[config.mk]
export PLATFORM = ihp-sg13g2
export DESIGN_NAME = sigmoid_backward
export DESIGN_NICKNAME = d
export VERILOG_FILES = /design/src/rtl/sigmoid_backward_pkg.sv /design/src/rtl/sigmoid_backward_fxp_mul.sv /design/src/rtl/sigmoid_backward.sv
export SDC_FILE = /design/constraint.sdc
export NUM_CORES = 2
export LEC_CHECK = 0
export BUFFER_PORTS_ARGS = -buffer_cell sg13g2_buf_2
export CORE_ASPECT_RATIO = 1.2
export CORE_UTILIZATION = 45
export CTS_BUF_LIST = sg13g2_buf_8 sg13g2_buf_16
export DETAILED_ROUTE_END_ITERATION = 8
export SLEW_MARGIN = 20
export SYNTH_ARGS = -nofsm -noshare
export SYNTH_HDL_FRONTEND = slang
export SYNTH_SLANG_ARGS = --single-unit
[constraint.sdc]
create_clock -name clk -period 5.3 [get_ports clk]
set_input_delay 0.53 -clock clk [delete_from_list [all_inputs] [get_ports clk]]
set_output_delay 0.53 -clock clk [all_outputs]
set_load 0.005 [all_outputs]
[src/rtl/sigmoid_backward_pkg.sv]
// sigmoid_backward_pkg
//   Fixed-point definitions shared by the forward sigmoid and its backward
//   pass: word widths, the ONE constant, the signed word type and the
//   activation clamp helper.
package sigmoid_backward_pkg;

  localparam int DATA_LEN = 32;            // total word width
  localparam int FRAC_LEN = 16;            // fractional bits
  localparam int UFRAC_W  = FRAC_LEN + 1;  // holds any value in [0, ONE]

  typedef logic signed [DATA_LEN-1:0] fxp_t;
  typedef logic        [UFRAC_W-1:0]  ufrac_t;

  localparam ufrac_t ONE_U = ufrac_t'(1) << FRAC_LEN;
  localparam fxp_t   ONE   = fxp_t'(ONE_U);

  typedef struct packed {
    ufrac_t s_c;      // activation clamped to [0, ONE]
    logic   clamped;  // activation lay outside [0, ONE]
  } clamp_t;

  // A saved activation outside [0, 1.0] can only come from a corrupted
  // store or a rounding excursion; pin it to the nearest legal value.
  function automatic clamp_t clamp_unit(input fxp_t s);
    clamp_t r;
    r.s_c     = s[UFRAC_W-1:0];
    r.clamped = 1'b0;
    if (s < 0) begin
      r.s_c     = '0;
      r.clamped = 1'b1;
    end else if (s > ONE) begin
      r.s_c     = ONE_U;
      r.clamped = 1'b1;
    end
    return r;
  endfunction

endpackage

[src/rtl/sigmoid_backward_fxp_mul.sv]
// sigmoid_backward_fxp_mul
//   Registered signed x signed multiply followed by an arithmetic right shift
//   (truncation toward minus infinity) and truncation to O_W bits.
// Ports:
//   clk, reset : clock and synchronous active-high reset (clears the result)
//   en         : stall enable; the result register holds while low
//   a_i, b_i   : signed operands
//   p_o        : registered (a_i * b_i) >>> SHIFT, low O_W bits
module sigmoid_backward_fxp_mul #(
  parameter int A_W   = 32,
  parameter int B_W   = 17,
  parameter int O_W   = 32,
  parameter int SHIFT = 16
) (
  input  logic                  clk,
  input  logic                  reset,
  input  logic                  en,
  input  logic signed [A_W-1:0] a_i,
  input  logic signed [B_W-1:0] b_i,
  output logic signed [O_W-1:0] p_o
);

  localparam int P_W = A_W + B_W;

  logic signed [P_W-1:0] prod;
  logic signed [O_W-1:0] p_d;
  logic signed [O_W-1:0] p_q;

  // Full-width product, so no bits are lost before the shift.
  assign prod = P_W'(a_i) * P_W'(b_i);
  assign p_d  = O_W'(prod >>> SHIFT);

  always_ff @(posedge clk) begin
    if (reset) begin
      p_q <= '0;
    end else if (en) begin
      p_q <= p_d;
    end
  end

  assign p_o = p_q;

endmodule

[src/rtl/sigmoid_backward.sv]
// sigmoid_backward
//   Three-stage backward pass of the sigmoid: out_grad = g * s * (1 - s)
//   in the signed fixed-point format of the forward sigmoid.
//     S1: clamp s to [0, ONE], t = ONE - s_c
//     S2: p = (s_c * t) >> FRAC_LEN          (0 <= p <= ONE/4)
//     S3: r = (g * p) >>> FRAC_LEN           (|r| <= |g|/4, never overflows)
// Ports:
//   clk, reset         : clock and synchronous active-high reset
//   in_valid/in_ready  : input handshake for in_act (s) and in_grad (g)
//   out_valid/out_ready: output handshake for out_grad and out_clamp
//   out_clamp          : the activation of this result had to be clamped
module sigmoid_backward
  import sigmoid_backward_pkg::*;
(
  input  logic                clk,
  input  logic                reset,
  input  logic                in_valid,
  output logic                in_ready,
  input  logic [DATA_LEN-1:0] in_act,
  input  logic [DATA_LEN-1:0] in_grad,
  output logic                out_valid,
  input  logic                out_ready,
  output logic [DATA_LEN-1:0] out_grad,
  output logic                out_clamp
);

  // Whole pipeline moves in lockstep: it advances unless a valid result is
  // sitting at the output and is not being taken.
  logic adv;

  clamp_t clamp_d;
  ufrac_t t_d;

  // S1 registers
  logic   v1_q;
  ufrac_t s_c_q;
  ufrac_t t_q;
  fxp_t   g1_q;
  logic   c1_q;

  // S2 registers (p lives inside the S2 multiplier)
  logic   v2_q;
  fxp_t   g2_q;
  logic   c2_q;

  // S3 registers (r lives inside the S3 multiplier)
  logic   v3_q;
  logic   c3_q;

  logic signed [UFRAC_W-1:0] p_w;
  fxp_t                      r_w;

  assign adv      = !v3_q || out_ready;
  assign in_ready = adv;

  always_comb begin
    clamp_d = clamp_unit($signed(in_act));
    t_d     = ONE_U - clamp_d.s_c;
  end

  always_ff @(posedge clk) begin
    if (reset) begin
      v1_q  <= 1'b0;
      s_c_q <= '0;
      t_q   <= '0;
      g1_q  <= '0;
      c1_q  <= 1'b0;
      v2_q  <= 1'b0;
      g2_q  <= '0;
      c2_q  <= 1'b0;
      v3_q  <= 1'b0;
      c3_q  <= 1'b0;
    end else if (adv) begin
      // With adv high in_ready is high, so in_valid alone marks a transfer.
      v1_q  <= in_valid;
      s_c_q <= clamp_d.s_c;
      t_q   <= t_d;
      g1_q  <= $signed(in_grad);
      c1_q  <= clamp_d.clamped;
      v2_q  <= v1_q;
      g2_q  <= g1_q;
      c2_q  <= c1_q;
      v3_q  <= v2_q;
      c3_q  <= c2_q;
    end
  end

  // s_c and t are non-negative; a zero sign bit makes the signed multiplier
  // compute the unsigned product. p <= ONE/4 so its top bit is always zero.
  sigmoid_backward_fxp_mul #(
    .A_W  (UFRAC_W + 1),
    .B_W  (UFRAC_W + 1),
    .O_W  (UFRAC_W),
    .SHIFT(FRAC_LEN)
  ) u_mul_s2 (
    .clk  (clk),
    .reset(reset),
    .en   (adv),
    .a_i  ($signed({1'b0, s_c_q})),
    .b_i  ($signed({1'b0, t_q})),
    .p_o  (p_w)
  );

  sigmoid_backward_fxp_mul #(
    .A_W  (DATA_LEN),
    .B_W  (UFRAC_W),
    .O_W  (DATA_LEN),
    .SHIFT(FRAC_LEN)
  ) u_mul_s3 (
    .clk  (clk),
    .reset(reset),
    .en   (adv),
    .a_i  (g2_q),
    .b_i  (p_w),
    .p_o  (r_w)
  );

  assign out_valid = v3_q;
  assign out_grad  = r_w;
  assign out_clamp = c3_q;

endmodule

[ihp-sg13g2_excerpts/config.mk]
# From ihp-sg13g2/config.mk (excerpt)
# The design's config.mk overrides what is set with ?=.
export DONT_USE_CELLS += \
sg13g2_lgcp_1 \
sg13g2_sighold \
sg13g2_slgcp_1 \
sg13g2_dfrbp_2
export IO_PLACER_V ?= Metal2
export IO_PLACER_H ?= Metal3
export CORE_MARGIN ?= 17.5
export PLACE_DENSITY ?= 0.65
export MIN_ROUTING_LAYER    ?= Metal2
export MAX_ROUTING_LAYER    ?= Metal5
[ihp-sg13g2_excerpts/tech.lef]
# From ihp-sg13g2/lef/sg13g2_tech.lef (excerpt)
LAYER Metal1
  TYPE ROUTING ;
  DIRECTION HORIZONTAL ;
  PITCH 0.42 ;
  WIDTH 0.16 ;
END Metal1
LAYER Metal2
  TYPE ROUTING ;
  DIRECTION VERTICAL ;
  PITCH 0.48 ;
  WIDTH 0.20 ;
END Metal2
LAYER Metal3
  TYPE ROUTING ;
  DIRECTION HORIZONTAL ;
  PITCH 0.42 ;
  WIDTH 0.20 ;
END Metal3
LAYER Metal4
  TYPE ROUTING ;
  DIRECTION VERTICAL ;
  PITCH 0.48 ;
  WIDTH 0.20 ;
END Metal4
LAYER Metal5
  TYPE ROUTING ;
  DIRECTION HORIZONTAL ;
  PITCH 0.42 ;
  WIDTH 0.20 ;
END Metal5
# From ihp-sg13g2/lef/sg13g2_stdcell.lef (excerpt)
SITE CoreSite
  CLASS CORE ;
  SIZE 0.48 BY 3.78 ;
END CoreSite
[ihp-sg13g2_excerpts/setRC.tcl]
# From ihp-sg13g2/setRC.tcl (excerpt)
# kohm/um and pF/um, for estimates until the routed wires are extracted.
set_layer_rc -layer Metal2 -resistance 2.53519E-03 -capacitance 1.69121E-04
set_layer_rc -layer Metal3 -resistance 1.54329E-03 -capacitance 1.82832E-04
set_layer_rc -layer Metal4 -resistance 6.31424E-04 -capacitance 1.66454E-04
set_layer_rc -layer Metal5 -resistance 6.84051E-04 -capacitance 8.57431E-05
set_wire_rc -signal -resistance 2.07259E-03 -capacitance 1.73072E-04
set_wire_rc -clock -resistance 2.48603E-03 -capacitance 1.44812E-04
[ihp-sg13g2_excerpts/cells.lib]
/* Parts of the Liberty data used for synthesis and timing (excerpt, values as in the source).
   Cells: for some kinds of gate, the type with the most total area after synthesis. Some cells of
   the worst setup path after synthesis are included. Some of that path's arcs have their delay
   table, with only the index points near the path's slews and loads. Of an arc's conditions, only
   those that set its delay on the path are kept. Further tables are examples, with their first few
   index points only. Everything else is left out. */
/* ihp-sg13g2/lib/sg13g2_stdcell_typ_1p20V_25C.lib */
library (sg13g2_stdcell_typ_1p20V_25C) {
  delay_model : table_lookup;
  capacitive_load_unit (1,pf);
  leakage_power_unit : "1pW";
  time_unit : "1ns";
  voltage_unit : "1V";
  input_threshold_pct_fall : 50;
  input_threshold_pct_rise : 50;
  nom_temperature : 25;
  nom_voltage : 1.2;
  output_threshold_pct_fall : 50;
  output_threshold_pct_rise : 50;
  slew_lower_threshold_pct_fall : 20;
  slew_lower_threshold_pct_rise : 20;
  slew_upper_threshold_pct_fall : 80;
  slew_upper_threshold_pct_rise : 80;
  operating_conditions (sg13g2_stdcell_typ_1p20V_25C) {
    process : 1;
    temperature : 25;
    voltage : 1.2;
  }
  power_lut_template (POWER_7x7ds1) {
    variable_1 : input_transition_time;
    variable_2 : total_output_net_capacitance;
  }
  lu_table_template (TIMING_DELAY_7x7ds1) {
    variable_1 : input_net_transition;
    variable_2 : total_output_net_capacitance;
  }
  cell (sg13g2_a21o_1) {
    area : 12.7008;
    pin (X) {
      direction : "output";
      function : "((A1*A2)+B1)";
      timing () {
        related_pin : "A1";
        timing_sense : positive_unate;
        timing_type : combinational;
        when : "!B1";
        cell_rise (TIMING_DELAY_7x7ds1) {
          index_1 ("0.0186, 0.0966");
          index_2 ("0.001, 0.0234, 0.039");
          values ( \
            "0.0807687, 0.15146, 0.195473", \
            "0.116643, 0.187459, 0.231451" \
          );
        }
      }
    }
    pin (A1) {
      direction : "input";
      capacitance : 0.00271758;
      rise_capacitance : 0.00270998;
      fall_capacitance : 0.00272519;
    }
    pin (A2) {
      direction : "input";
      capacitance : 0.00280734;
      rise_capacitance : 0.00285139;
      fall_capacitance : 0.00276328;
    }
    pin (B1) {
      direction : "input";
      capacitance : 0.00263163;
      rise_capacitance : 0.00269596;
      fall_capacitance : 0.00256731;
    }
  }
  cell (sg13g2_buf_4) {
    area : 14.5152;
    pin (X) {
      direction : "output";
      function : "A";
      timing () {
        related_pin : "A";
        timing_sense : positive_unate;
        timing_type : combinational;
        cell_fall (TIMING_DELAY_7x7ds1) {
          index_1 ("0.0186, 0.0966, 0.174");
          index_2 ("0.001, 0.0936");
          values ( \
            "0.0624446, 0.126646", \
            "0.0998451, 0.165055", \
            "0.124525, 0.191821" \
          );
        }
      }
    }
    pin (A) {
      direction : "input";
      capacitance : 0.00370215;
      rise_capacitance : 0.0038592;
      fall_capacitance : 0.00354511;
    }
  }
  cell (sg13g2_dfrbpq_1) {
    area : 48.9888;
    cell_leakage_power : 510.516;
    pin (Q) {
      direction : "output";
      function : "IQ";
    }
    pin (CLK) {
      direction : "input";
      capacitance : 0.00276968;
      rise_capacitance : 0.00296935;
      fall_capacitance : 0.00253673;
    }
    pin (D) {
      direction : "input";
      capacitance : 0.00141962;
      rise_capacitance : 0.00140953;
      fall_capacitance : 0.00142972;
    }
    pin (RESET_B) {
      direction : "input";
      capacitance : 0.00508666;
      rise_capacitance : 0.00509659;
      fall_capacitance : 0.00507838;
    }
    ff (IQ,IQN) {
      clear : "RESET_B'";
      clocked_on : "CLK";
      next_state : "D";
    }
  }
  cell (sg13g2_nand2_1) {
    area : 7.2576;
    cell_leakage_power : 81.2456;
    pin (Y) {
      direction : "output";
      function : "!(A*B)";
      internal_power () {
        related_pin : "B";
        rise_power (POWER_7x7ds1) {
          index_1 ("0.0186, 0.0966");
          index_2 ("0.001, 0.0234");
          values ( \
            "0.00191815, 0.00206323", \
            "0.00176814, 0.00192937" \
          );
        }
      }
    }
    pin (A) {
      direction : "input";
      capacitance : 0.00288593;
      rise_capacitance : 0.00292764;
      fall_capacitance : 0.00284422;
    }
    pin (B) {
      direction : "input";
      capacitance : 0.00297812;
      rise_capacitance : 0.00309603;
      fall_capacitance : 0.0028602;
    }
  }
  cell (sg13g2_nor3_1) {
    area : 9.072;
    pin (Y) {
      direction : "output";
      function : "!(A+B+C)";
      timing () {
        related_pin : "A";
        timing_sense : negative_unate;
        timing_type : combinational;
        cell_rise (TIMING_DELAY_7x7ds1) {
          index_1 ("0.0966, 0.174");
          index_2 ("0.001, 0.0234");
          values ( \
            "0.10234, 0.302984", \
            "0.117871, 0.324683" \
          );
        }
      }
    }
    pin (A) {
      direction : "input";
      capacitance : 0.00301098;
      rise_capacitance : 0.00297013;
      fall_capacitance : 0.00305182;
    }
    pin (B) {
      direction : "input";
      capacitance : 0.00302226;
      rise_capacitance : 0.00301265;
      fall_capacitance : 0.00303188;
    }
    pin (C) {
      direction : "input";
      capacitance : 0.00289876;
      rise_capacitance : 0.00297618;
      fall_capacitance : 0.00282134;
    }
  }
  cell (sg13g2_o21ai_1) {
    area : 9.072;
    pin (Y) {
      direction : "output";
      function : "!((A1+A2)*B1)";
      timing () {
        related_pin : "A2";
        timing_sense : negative_unate;
        timing_type : combinational;
        cell_rise (TIMING_DELAY_7x7ds1) {
          index_1 ("0.0186, 0.0966");
          index_2 ("0.001, 0.0234");
          values ( \
            "0.0584838, 0.216364", \
            "0.0878974, 0.251992" \
          );
        }
      }
    }
    pin (A1) {
      direction : "input";
      capacitance : 0.00337155;
      rise_capacitance : 0.00346418;
      fall_capacitance : 0.00327892;
    }
    pin (A2) {
      direction : "input";
      capacitance : 0.0033406;
      rise_capacitance : 0.00352754;
      fall_capacitance : 0.00315366;
    }
    pin (B1) {
      direction : "input";
      capacitance : 0.00320963;
      rise_capacitance : 0.00329962;
      fall_capacitance : 0.00311964;
    }
  }
  cell (sg13g2_or3_1) {
    area : 12.7008;
    pin (X) {
      direction : "output";
      function : "(A+B+C)";
      timing () {
        related_pin : "B";
        timing_sense : positive_unate;
        timing_type : combinational;
        cell_rise (TIMING_DELAY_7x7ds1) {
          index_1 ("0.0186, 0.0966, 0.174, 0.3294");
          index_2 ("0.001, 0.0234, 0.039");
          values ( \
            "0.0619402, 0.128653, 0.172164", \
            "0.100845, 0.168181, 0.211721", \
            "0.126526, 0.195142, 0.23864", \
            "0.163857, 0.234807, 0.278529" \
          );
        }
      }
    }
    pin (A) {
      direction : "input";
      capacitance : 0.00259423;
      rise_capacitance : 0.00260481;
      fall_capacitance : 0.00258366;
    }
    pin (B) {
      direction : "input";
      capacitance : 0.00252763;
      rise_capacitance : 0.00256438;
      fall_capacitance : 0.00249088;
    }
    pin (C) {
      direction : "input";
      capacitance : 0.00240308;
      rise_capacitance : 0.00249939;
      fall_capacitance : 0.00230678;
    }
  }
  cell (sg13g2_xnor2_1) {
    area : 14.5152;
    cell_leakage_power : 194.767;
    pin (Y) {
      direction : "output";
      function : "!(A^B)";
      timing () {
        related_pin : "B";
        timing_sense : non_unate;
        timing_type : combinational;
        cell_fall (TIMING_DELAY_7x7ds1) {
          index_1 ("0.0966, 0.174, 0.3294");
          index_2 ("0.001, 0.0234, 0.039");
          values ( \
            "0.0675306, 0.173567, 0.238452", \
            "0.0833229, 0.204682, 0.272579", \
            "0.103702, 0.256029, 0.332223" \
          );
        }
      }
      internal_power () {
        related_pin : "B";
        rise_power (POWER_7x7ds1) {
          index_1 ("0.0186, 0.0966");
          index_2 ("0.001, 0.0234, 0.039");
          values ( \
            "0.00795466, 0.0079216, 0.00774113", \
            "0.00761747, 0.00777512, 0.00773681" \
          );
        }
      }
    }
    pin (A) {
      direction : "input";
      capacitance : 0.00562179;
      rise_capacitance : 0.00565498;
      fall_capacitance : 0.0055886;
    }
    pin (B) {
      direction : "input";
      capacitance : 0.00508831;
      rise_capacitance : 0.00510961;
      fall_capacitance : 0.00506701;
    }
  }
}
# Word level (Yosys, flattened, before mapping)
# Index checks and enable logic that the tools add are counted.
# word_totals
elab_cells	21
ff_bits	153
# op_classes
magnitude_cmp	2
reduce_logical	2
mul	2
mux	2
n_addsub	1
# op_table
operator	count
$mul A32 B17 Y48	1
$mux W18	2
$mul A17 B17 Y33	1
$gt A32 B18 Y1 const B	1
$lt A32 B1 Y1 const B	1
$sub A17 B17 Y17 const A	1
$logic_not A1 Y1	1
$logic_or A1 B1 Y1	1

# Longest topological paths before layout
# depth
word_depth	4
mapped_depth	40

# Hierarchy
# A second synthesis with hierarchy kept.
# unflattened
hier_cells	8072
area_unflattened_um2	88751.1
# by_module_without_submodules
module	seq_area_each_um2	area_each_um2	cells_per_inst	n_inst
sigmoid_backward_fxp_mul (u_mul_s3)	1567.6	50430.6	4808	1
sigmoid_backward_fxp_mul (u_mul_s2)	832.8	29959.7	2770	1
sigmoid_backward	5045.8	8360.8	494	1

# Worst setup path before layout
# No wires, ideal clock.
# synth_path
path_type	flip-flop to flip-flop
start	register g2_q[9]
end	register u_mul_s3.p_q[31], in the netlist u_mul_s3.p_o[31]
required_ns	5.177
stages_incl_launch_ff	37
path_slack_ns	1.268
t_arrival_ns	3.909
n_path_buf	7
cell_sequence	dfrbpq_1 > buf_16 > buf_4 > nand2_2 > xor2_1 > xnor2_1 > xor2_1 > xnor2_1 > nor3_1 > or3_1 > buf_2 > a21o_1 > buf_2 > and2_1 > buf_2 > xnor2_1 > buf_4 > a221oi_1 > nor4_2 > xor2_1 > inv_2 > nor4_2 > nand4_1 > a221oi_1 > a221oi_1 > buf_4 > o21ai_1 > a21oi_2 > o21ai_1 > a21oi_2 > o21ai_1 > a21oi_2 > o21ai_1 > o21ai_1 > a21oi_2 > xnor2_1 > a21oi_1
# synth_via
elab_chain_cells	1
# synth_rtl
element	line	source
start: declaration	sigmoid_backward.sv:43	fxp_t g2_q;
start signal: assignment	sigmoid_backward.sv:81	g2_q <= g1_q;
$mul A32 B17 Y48	sigmoid_backward_fxp_mul.sv:30	assign prod = P_W'(a_i) * P_W'(b_i);
end signal: assignment	sigmoid_backward_fxp_mul.sv:37	p_q <= p_d;
end: declaration	sigmoid_backward_fxp_mul.sv:27	logic signed [O_W-1:0] p_q;
# No other way between the ends.
# A chain may end at the register's enable or synchronous reset.

# Worst setup path in the final report
# layout_path
start	register u_mul_s2.p_q[8], in the netlist u_mul_s2.p_o[8]
end	register u_mul_s3.p_q[30], in the netlist u_mul_s3.p_o[30]
# layout_via
elab_chain_cells	1
# layout_rtl
element	line
start: declaration	sigmoid_backward_fxp_mul.sv:27
start signal: assignment	sigmoid_backward_fxp_mul.sv:37
$mul A32 B17 Y48	sigmoid_backward_fxp_mul.sv:30
# No other way between the ends.

# The excerpt's cells in the synthesized netlist
# synth_cells_by_type
cell_type	count	total_area_um2
xnor2_1	1054	15299.0
nand2_1	1412	10247.7
dfrbpq_1	152	7446.3
o21ai_1	689	6250.6
a21o_1	149	1892.4
buf_4	123	1785.4
nor3_1	96	870.9
or3_1	45	571.5
other types (32)	4012	41480.9
total	7732	85844.8

# Slew, load and delay along the worst setup path after synthesis
# No wires, ideal clock.
# synth_path_start
path_type	flip-flop to flip-flop
launch_clock_arrival_ns	0.0000
# synth_arcs
cell_type	pins	edge_in_out	input_slew_ns	fanout	load_cap_pF	arc_delay_ns
dfrbpq_1	CLK -> Q	rise -> rise	0.0000	2	0.0204	0.2038
buf_16	A -> X	rise -> rise	0.0917	10	0.0355	0.0982
buf_4	A -> X	rise -> rise	0.0261	10	0.0342	0.1020
nand2_2	B -> Y	rise -> fall	0.0508	3	0.0117	0.0679
xor2_1	A -> X	fall -> fall	0.0492	1	0.0051	0.1102
xnor2_1	B -> Y	fall -> rise	0.0593	3	0.0124	0.1319
xor2_1	A -> X	rise -> rise	0.1364	2	0.0103	0.1768
xnor2_1	B -> Y	rise -> fall	0.1199	4	0.0119	0.1260
nor3_1	A -> Y	fall -> rise	0.1021	2	0.0061	0.1492
or3_1	B -> X	rise -> rise	0.1202	1	0.0027	0.1137
buf_2	A -> X	rise -> rise	0.0260	3	0.0089	0.0718
a21o_1	A1 -> X	rise -> rise	0.0306	1	0.0027	0.0915
(+13 left out)	-	-	-	-	-	-
buf_4	A -> X	fall -> fall	0.0695	5	0.0170	0.0981
o21ai_1	A1 -> Y	fall -> rise	0.0297	1	0.0062	0.1072
a21oi_2	A2 -> Y	rise -> fall	0.0981	2	0.0060	0.0807
o21ai_1	A2 -> Y	fall -> rise	0.0460	2	0.0093	0.1279
a21oi_2	A2 -> Y	rise -> fall	0.1299	1	0.0032	0.0817
o21ai_1	A2 -> Y	fall -> rise	0.0588	1	0.0062	0.1108
a21oi_2	A2 -> Y	rise -> fall	0.1016	3	0.0114	0.0943
o21ai_1	A2 -> Y	fall -> rise	0.0601	1	0.0033	0.0907
o21ai_1	B1 -> Y	rise -> fall	0.0751	1	0.0060	0.0697
a21oi_2	A2 -> Y	fall -> rise	0.0664	1	0.0051	0.0803
xnor2_1	B -> Y	rise -> rise	0.0511	1	0.0031	0.0878
a21oi_1	A2 -> Y	rise -> fall	0.0616	1	0.0014	0.0615
# synth_capture
t_arrival_ns	3.9094
required_ns	5.1771
path_slack_ns	1.2677

==> qor.csv <==
stage;metric;value;unit
critical_path;crit-path max FO;8;
critical_path;cells on worst reg2reg path;33;
clocking;CTS Sinks;152;
drt;residual DRC count;0;
worst_hold_path;Hold/Removal Path Class;reg -> reg;
floorplan;DIE HEIGHT;513;um
pwr;Comb pwr share;0.088;
run;max cap viols;0;
timing;relative slew slack;0.757;
logic_synthesis;post-synthesis cell area;85900;um2
critical_path;worst setup path end;u_mul_s3.p_o[30];
place;IO buf count;102;
timing;worst hold slack;291;ps
floorplan;Die Area;223000;um2
drt;Metal4 wire len;13900;um
floorplan;Die Wd;434;um
cells_and_area;fin area;83900;um2
logic_synthesis;Avg Inst Size Synth;11.1;um2
clocking;Clock Latency Late Sink;320;ps
critical_path;CP Capture Type;flop;
logic_synthesis;FF+latch count, synth;152;
clocking;H-tree Lvls;5;
critical_path;crit path from;u_mul_s2.p_o[8];
grt;grt total ovfl;0;
timing;final setup fails;0;
clocking;cts hold-fix bufs;0;
pwr;Leakage Power;6900;nW
critical_path;most frequent CP cell;xnor2_1;
grt;Global Route Usage Sum;0.105;
pwr;Clock power frac;0.496;
critical_path;Crit path depth;33;
drt;Post-Route WL;189000;um
drt;average routed wire per standard cell;24.2;um
outcome;outcome;finished with violations;
pwr;Flop pwr share;0.417;
pwr;Int Pwr;3.05;mW
pwr;worst-case vdd ir drop;9.46;mV
critical_path;Worst EP arrival;5180;ps
pwr;sw frac;0.212;
floorplan;Initial Util;0.452;
cells_and_area;fillers;12300;
timing;max-fanout violation count;1;
clocking;clk buf depth;3;
logic_synthesis;cells after synthesis;7732;
drt;via count;49300;
drt;DRT Metal2 WL;96900;um
timing;fmax;201;MHz
floorplan;Ports;103;
logic_synthesis;Synth Warn #;1;
timing;Period minus WS final;4980;ps
timing;Pins Over Slew Limit;0;
pwr;Power Total;3.89;mW
pwr;Psw;0.824;mW
place;HPWL reported at the end of detailed placement;158000;um
critical_path;register-to-register setup slack;320;ps
grt;vias in the first global route;44700;
critical_path;crit start category;flop;
cells_and_area;share of post-route cells with drive strength above 1;0.0481;
cells_and_area;area grow syn2layout;-2.29;%
timing;final period utilization;0.940;
cells_and_area;most common cell after layout, fill and taps aside;nand2_1;
timing;RSZ-0062 raised after global routing;true;
floorplan;num rows;126;
critical_path;Worst Path Required;5490;ps
grt;initial antenna violation count;2;
critical_path;Reg-to-Reg End;u_mul_s3.p_o[30];
drt;Avg Vias per Cell;6.32;
outcome;violated checks;fanout limit;
clocking;clock-pin slew on the worst setup and hold paths;30;ps
place;DP Area;80400;um2
critical_path;CP max stage delay;300;ps
cells_and_area;antenna diode count;0;
logic_synthesis;number of distinct library cells after synthesis;40;
drt;DR iter-0 viols;3372;
floorplan;CORE AREA;190000;um2
pwr;Power per Cell Area;46.3;nW/um2
critical_path;Worst Setup Path Type;reg -> reg;
cells_and_area;Nets;7859;
critical_path;delay-heaviest family, CP;compound AO/OA/AOI/OAI gates;
timing;worst slew pin tran;610;ps
clocking;Root Buffer;buf_16;
floorplan;tap cells;0;
clocking;TritonCTS clock tree;built;
grt;first-pass GRT wire length;288000;um
drt;Initial DRT Pass Iterations;7;
clocking;Num CTS Buffers;49;
grt;largest net degree at the start of global routing;17;
timing;final hold vios;0;
place;GP Congestion;0.533;
cells_and_area;most frequent cells in the layout;nand2_1 (1,409), xnor2_1 (1,054), o21ai_1 (689);
critical_path;Worst R2R Start;u_mul_s2.p_o[8];
critical_path;slowest cell on the critical path;o21ai_1;
logic_synthesis;sequential-to-total area share from yosys stat;0.0867;
logic_synthesis;ys flop type;dfrbpq_1;
drt;routed wl Metal3;77700;um
critical_path;CP Buf/Inv Count;5;
timing;worst clock skew;17.0;ps
drt;antenna-violating nets left;0;
==> flip-flops by register name, summed over array words and instances (netlist names) <==
register      flops
s_c_q            17
c1_q              1
u_mul_s3.p_o     32
v1_q              1
u_mul_s2.p_o     17
out_valid         1
out_clamp         1
v2_q              1
g1_q             32
g2_q             32
t_q              16
c2_q              1
==> per-stage QoR <==
step	worst slack, ps	TNS (ps)	cells	utilization
after detailed placement	108	0	7599	0.424
after CTS	131	0	7656	0.436
after global placement	120	0	7599	0.424
after floorplan	1270	0	7883	-
after global routing	-64.3	-79.0	7797	0.442
final	317	0	7797	0.442
==> routing by layer <==
layer | global-route usage | part of all wire | up-vias
Metal2 | 0.268 | 0.51 | 22100
Metal5 | 0.000152 | 0.0013 | -
Metal1 | - | - | 25200
Metal4 | 0.00411 | 0.073 | 21
Metal3 | 0.160 | 0.41 | 1951
==> area by class of cell <==
cell class                 count  area, um2  share of cell area
clock buffer                  49       2220              0.0265
multi-input combinational   6420      65300               0.779
clock inverter                 8       43.5            0.000519
sequential                   152       7460              0.0890
tie                          152       1100              0.0131
timing repair buffer         843       6760              0.0806
inverter                     173        953              0.0114
==> worst min-delay path by stage <==
stage | slack [ps] | endpoint | start | cells after the start
after floorplan | 270 | out_valid | v2_q | 2
after global placement | 280 | u_mul_s3.p_o[22] | u_mul_s3.p_o[22] | 2
after detailed placement | 290 | u_mul_s3.p_o[20] | u_mul_s3.p_o[20] | 2
after CTS | 280 | g1_q[11] | in_grad[11] | 3
after global routing | 290 | g1_q[2] | in_grad[2] | 3
final | 290 | u_mul_s3.p_o[22] | u_mul_s3.p_o[22] | 2
==> synth_stat cells (165+ instances only) <==
library cell / number / area [um2]
a21oi_1: 497 / 4510
nor2_1: 515 / 3740
xnor2_1: 1054 / 15300
or2_1: 225 / 2040
xor2_1: 353 / 5120
nand4_1: 165 / 1800
a22oi_1: 237 / 2570
buf_1: 486 / 3530
and2_1: 220 / 2000
inv_1: 169 / 920
nand2b_1: 179 / 1620
buf_2: 190 / 1720
o21ai_1: 689 / 6250
nand2_1: 1412 / 10200
==> repair_timing <==
item / CTS / global route
setup buffers: 0 / 141
setup endpoints to repair: 0 / 16
resized for setup: 0 / 48
==> power groups by stage <==
stage | registers [mW] | clock network (mW) | logic [mW]
2_1_floorplan | 1.61 | 0 | 0.276
3_3_place_gp | 1.63 | 0 | 0.326
3_5_place_dp | 1.63 | 0 | 0.331
4_1_cts | 1.62 | 1.94 | 0.333
5_1_grt | 1.62 | 2.00 | 0.377
6_report | 1.62 | 1.93 | 0.341
==> kinds of logic (layout without fill, tap and decap cells) <==
family                    count (synthesis)  in the layout  share of synthesized area
muxes                                    21             21                    0.00444
and+or+nand+nor                        3322           3322                      0.324
xor gates and xnor gates               1407           1407                      0.238
DFF                                     152            152                     0.0867
AOI/OAI and AO/OA                      1670           1670                      0.194
buffers and inverters                  1159           1073                      0.153
other                                     1            152                  0.0000845
==> worst min-delay path: cells and delay by family (launching register included) <==
kind            cells  cell delay, ps
compound gates      1              50
flops               1             170
simple gates        1              30
Note: power is estimated with default switching activity, not from simulation.
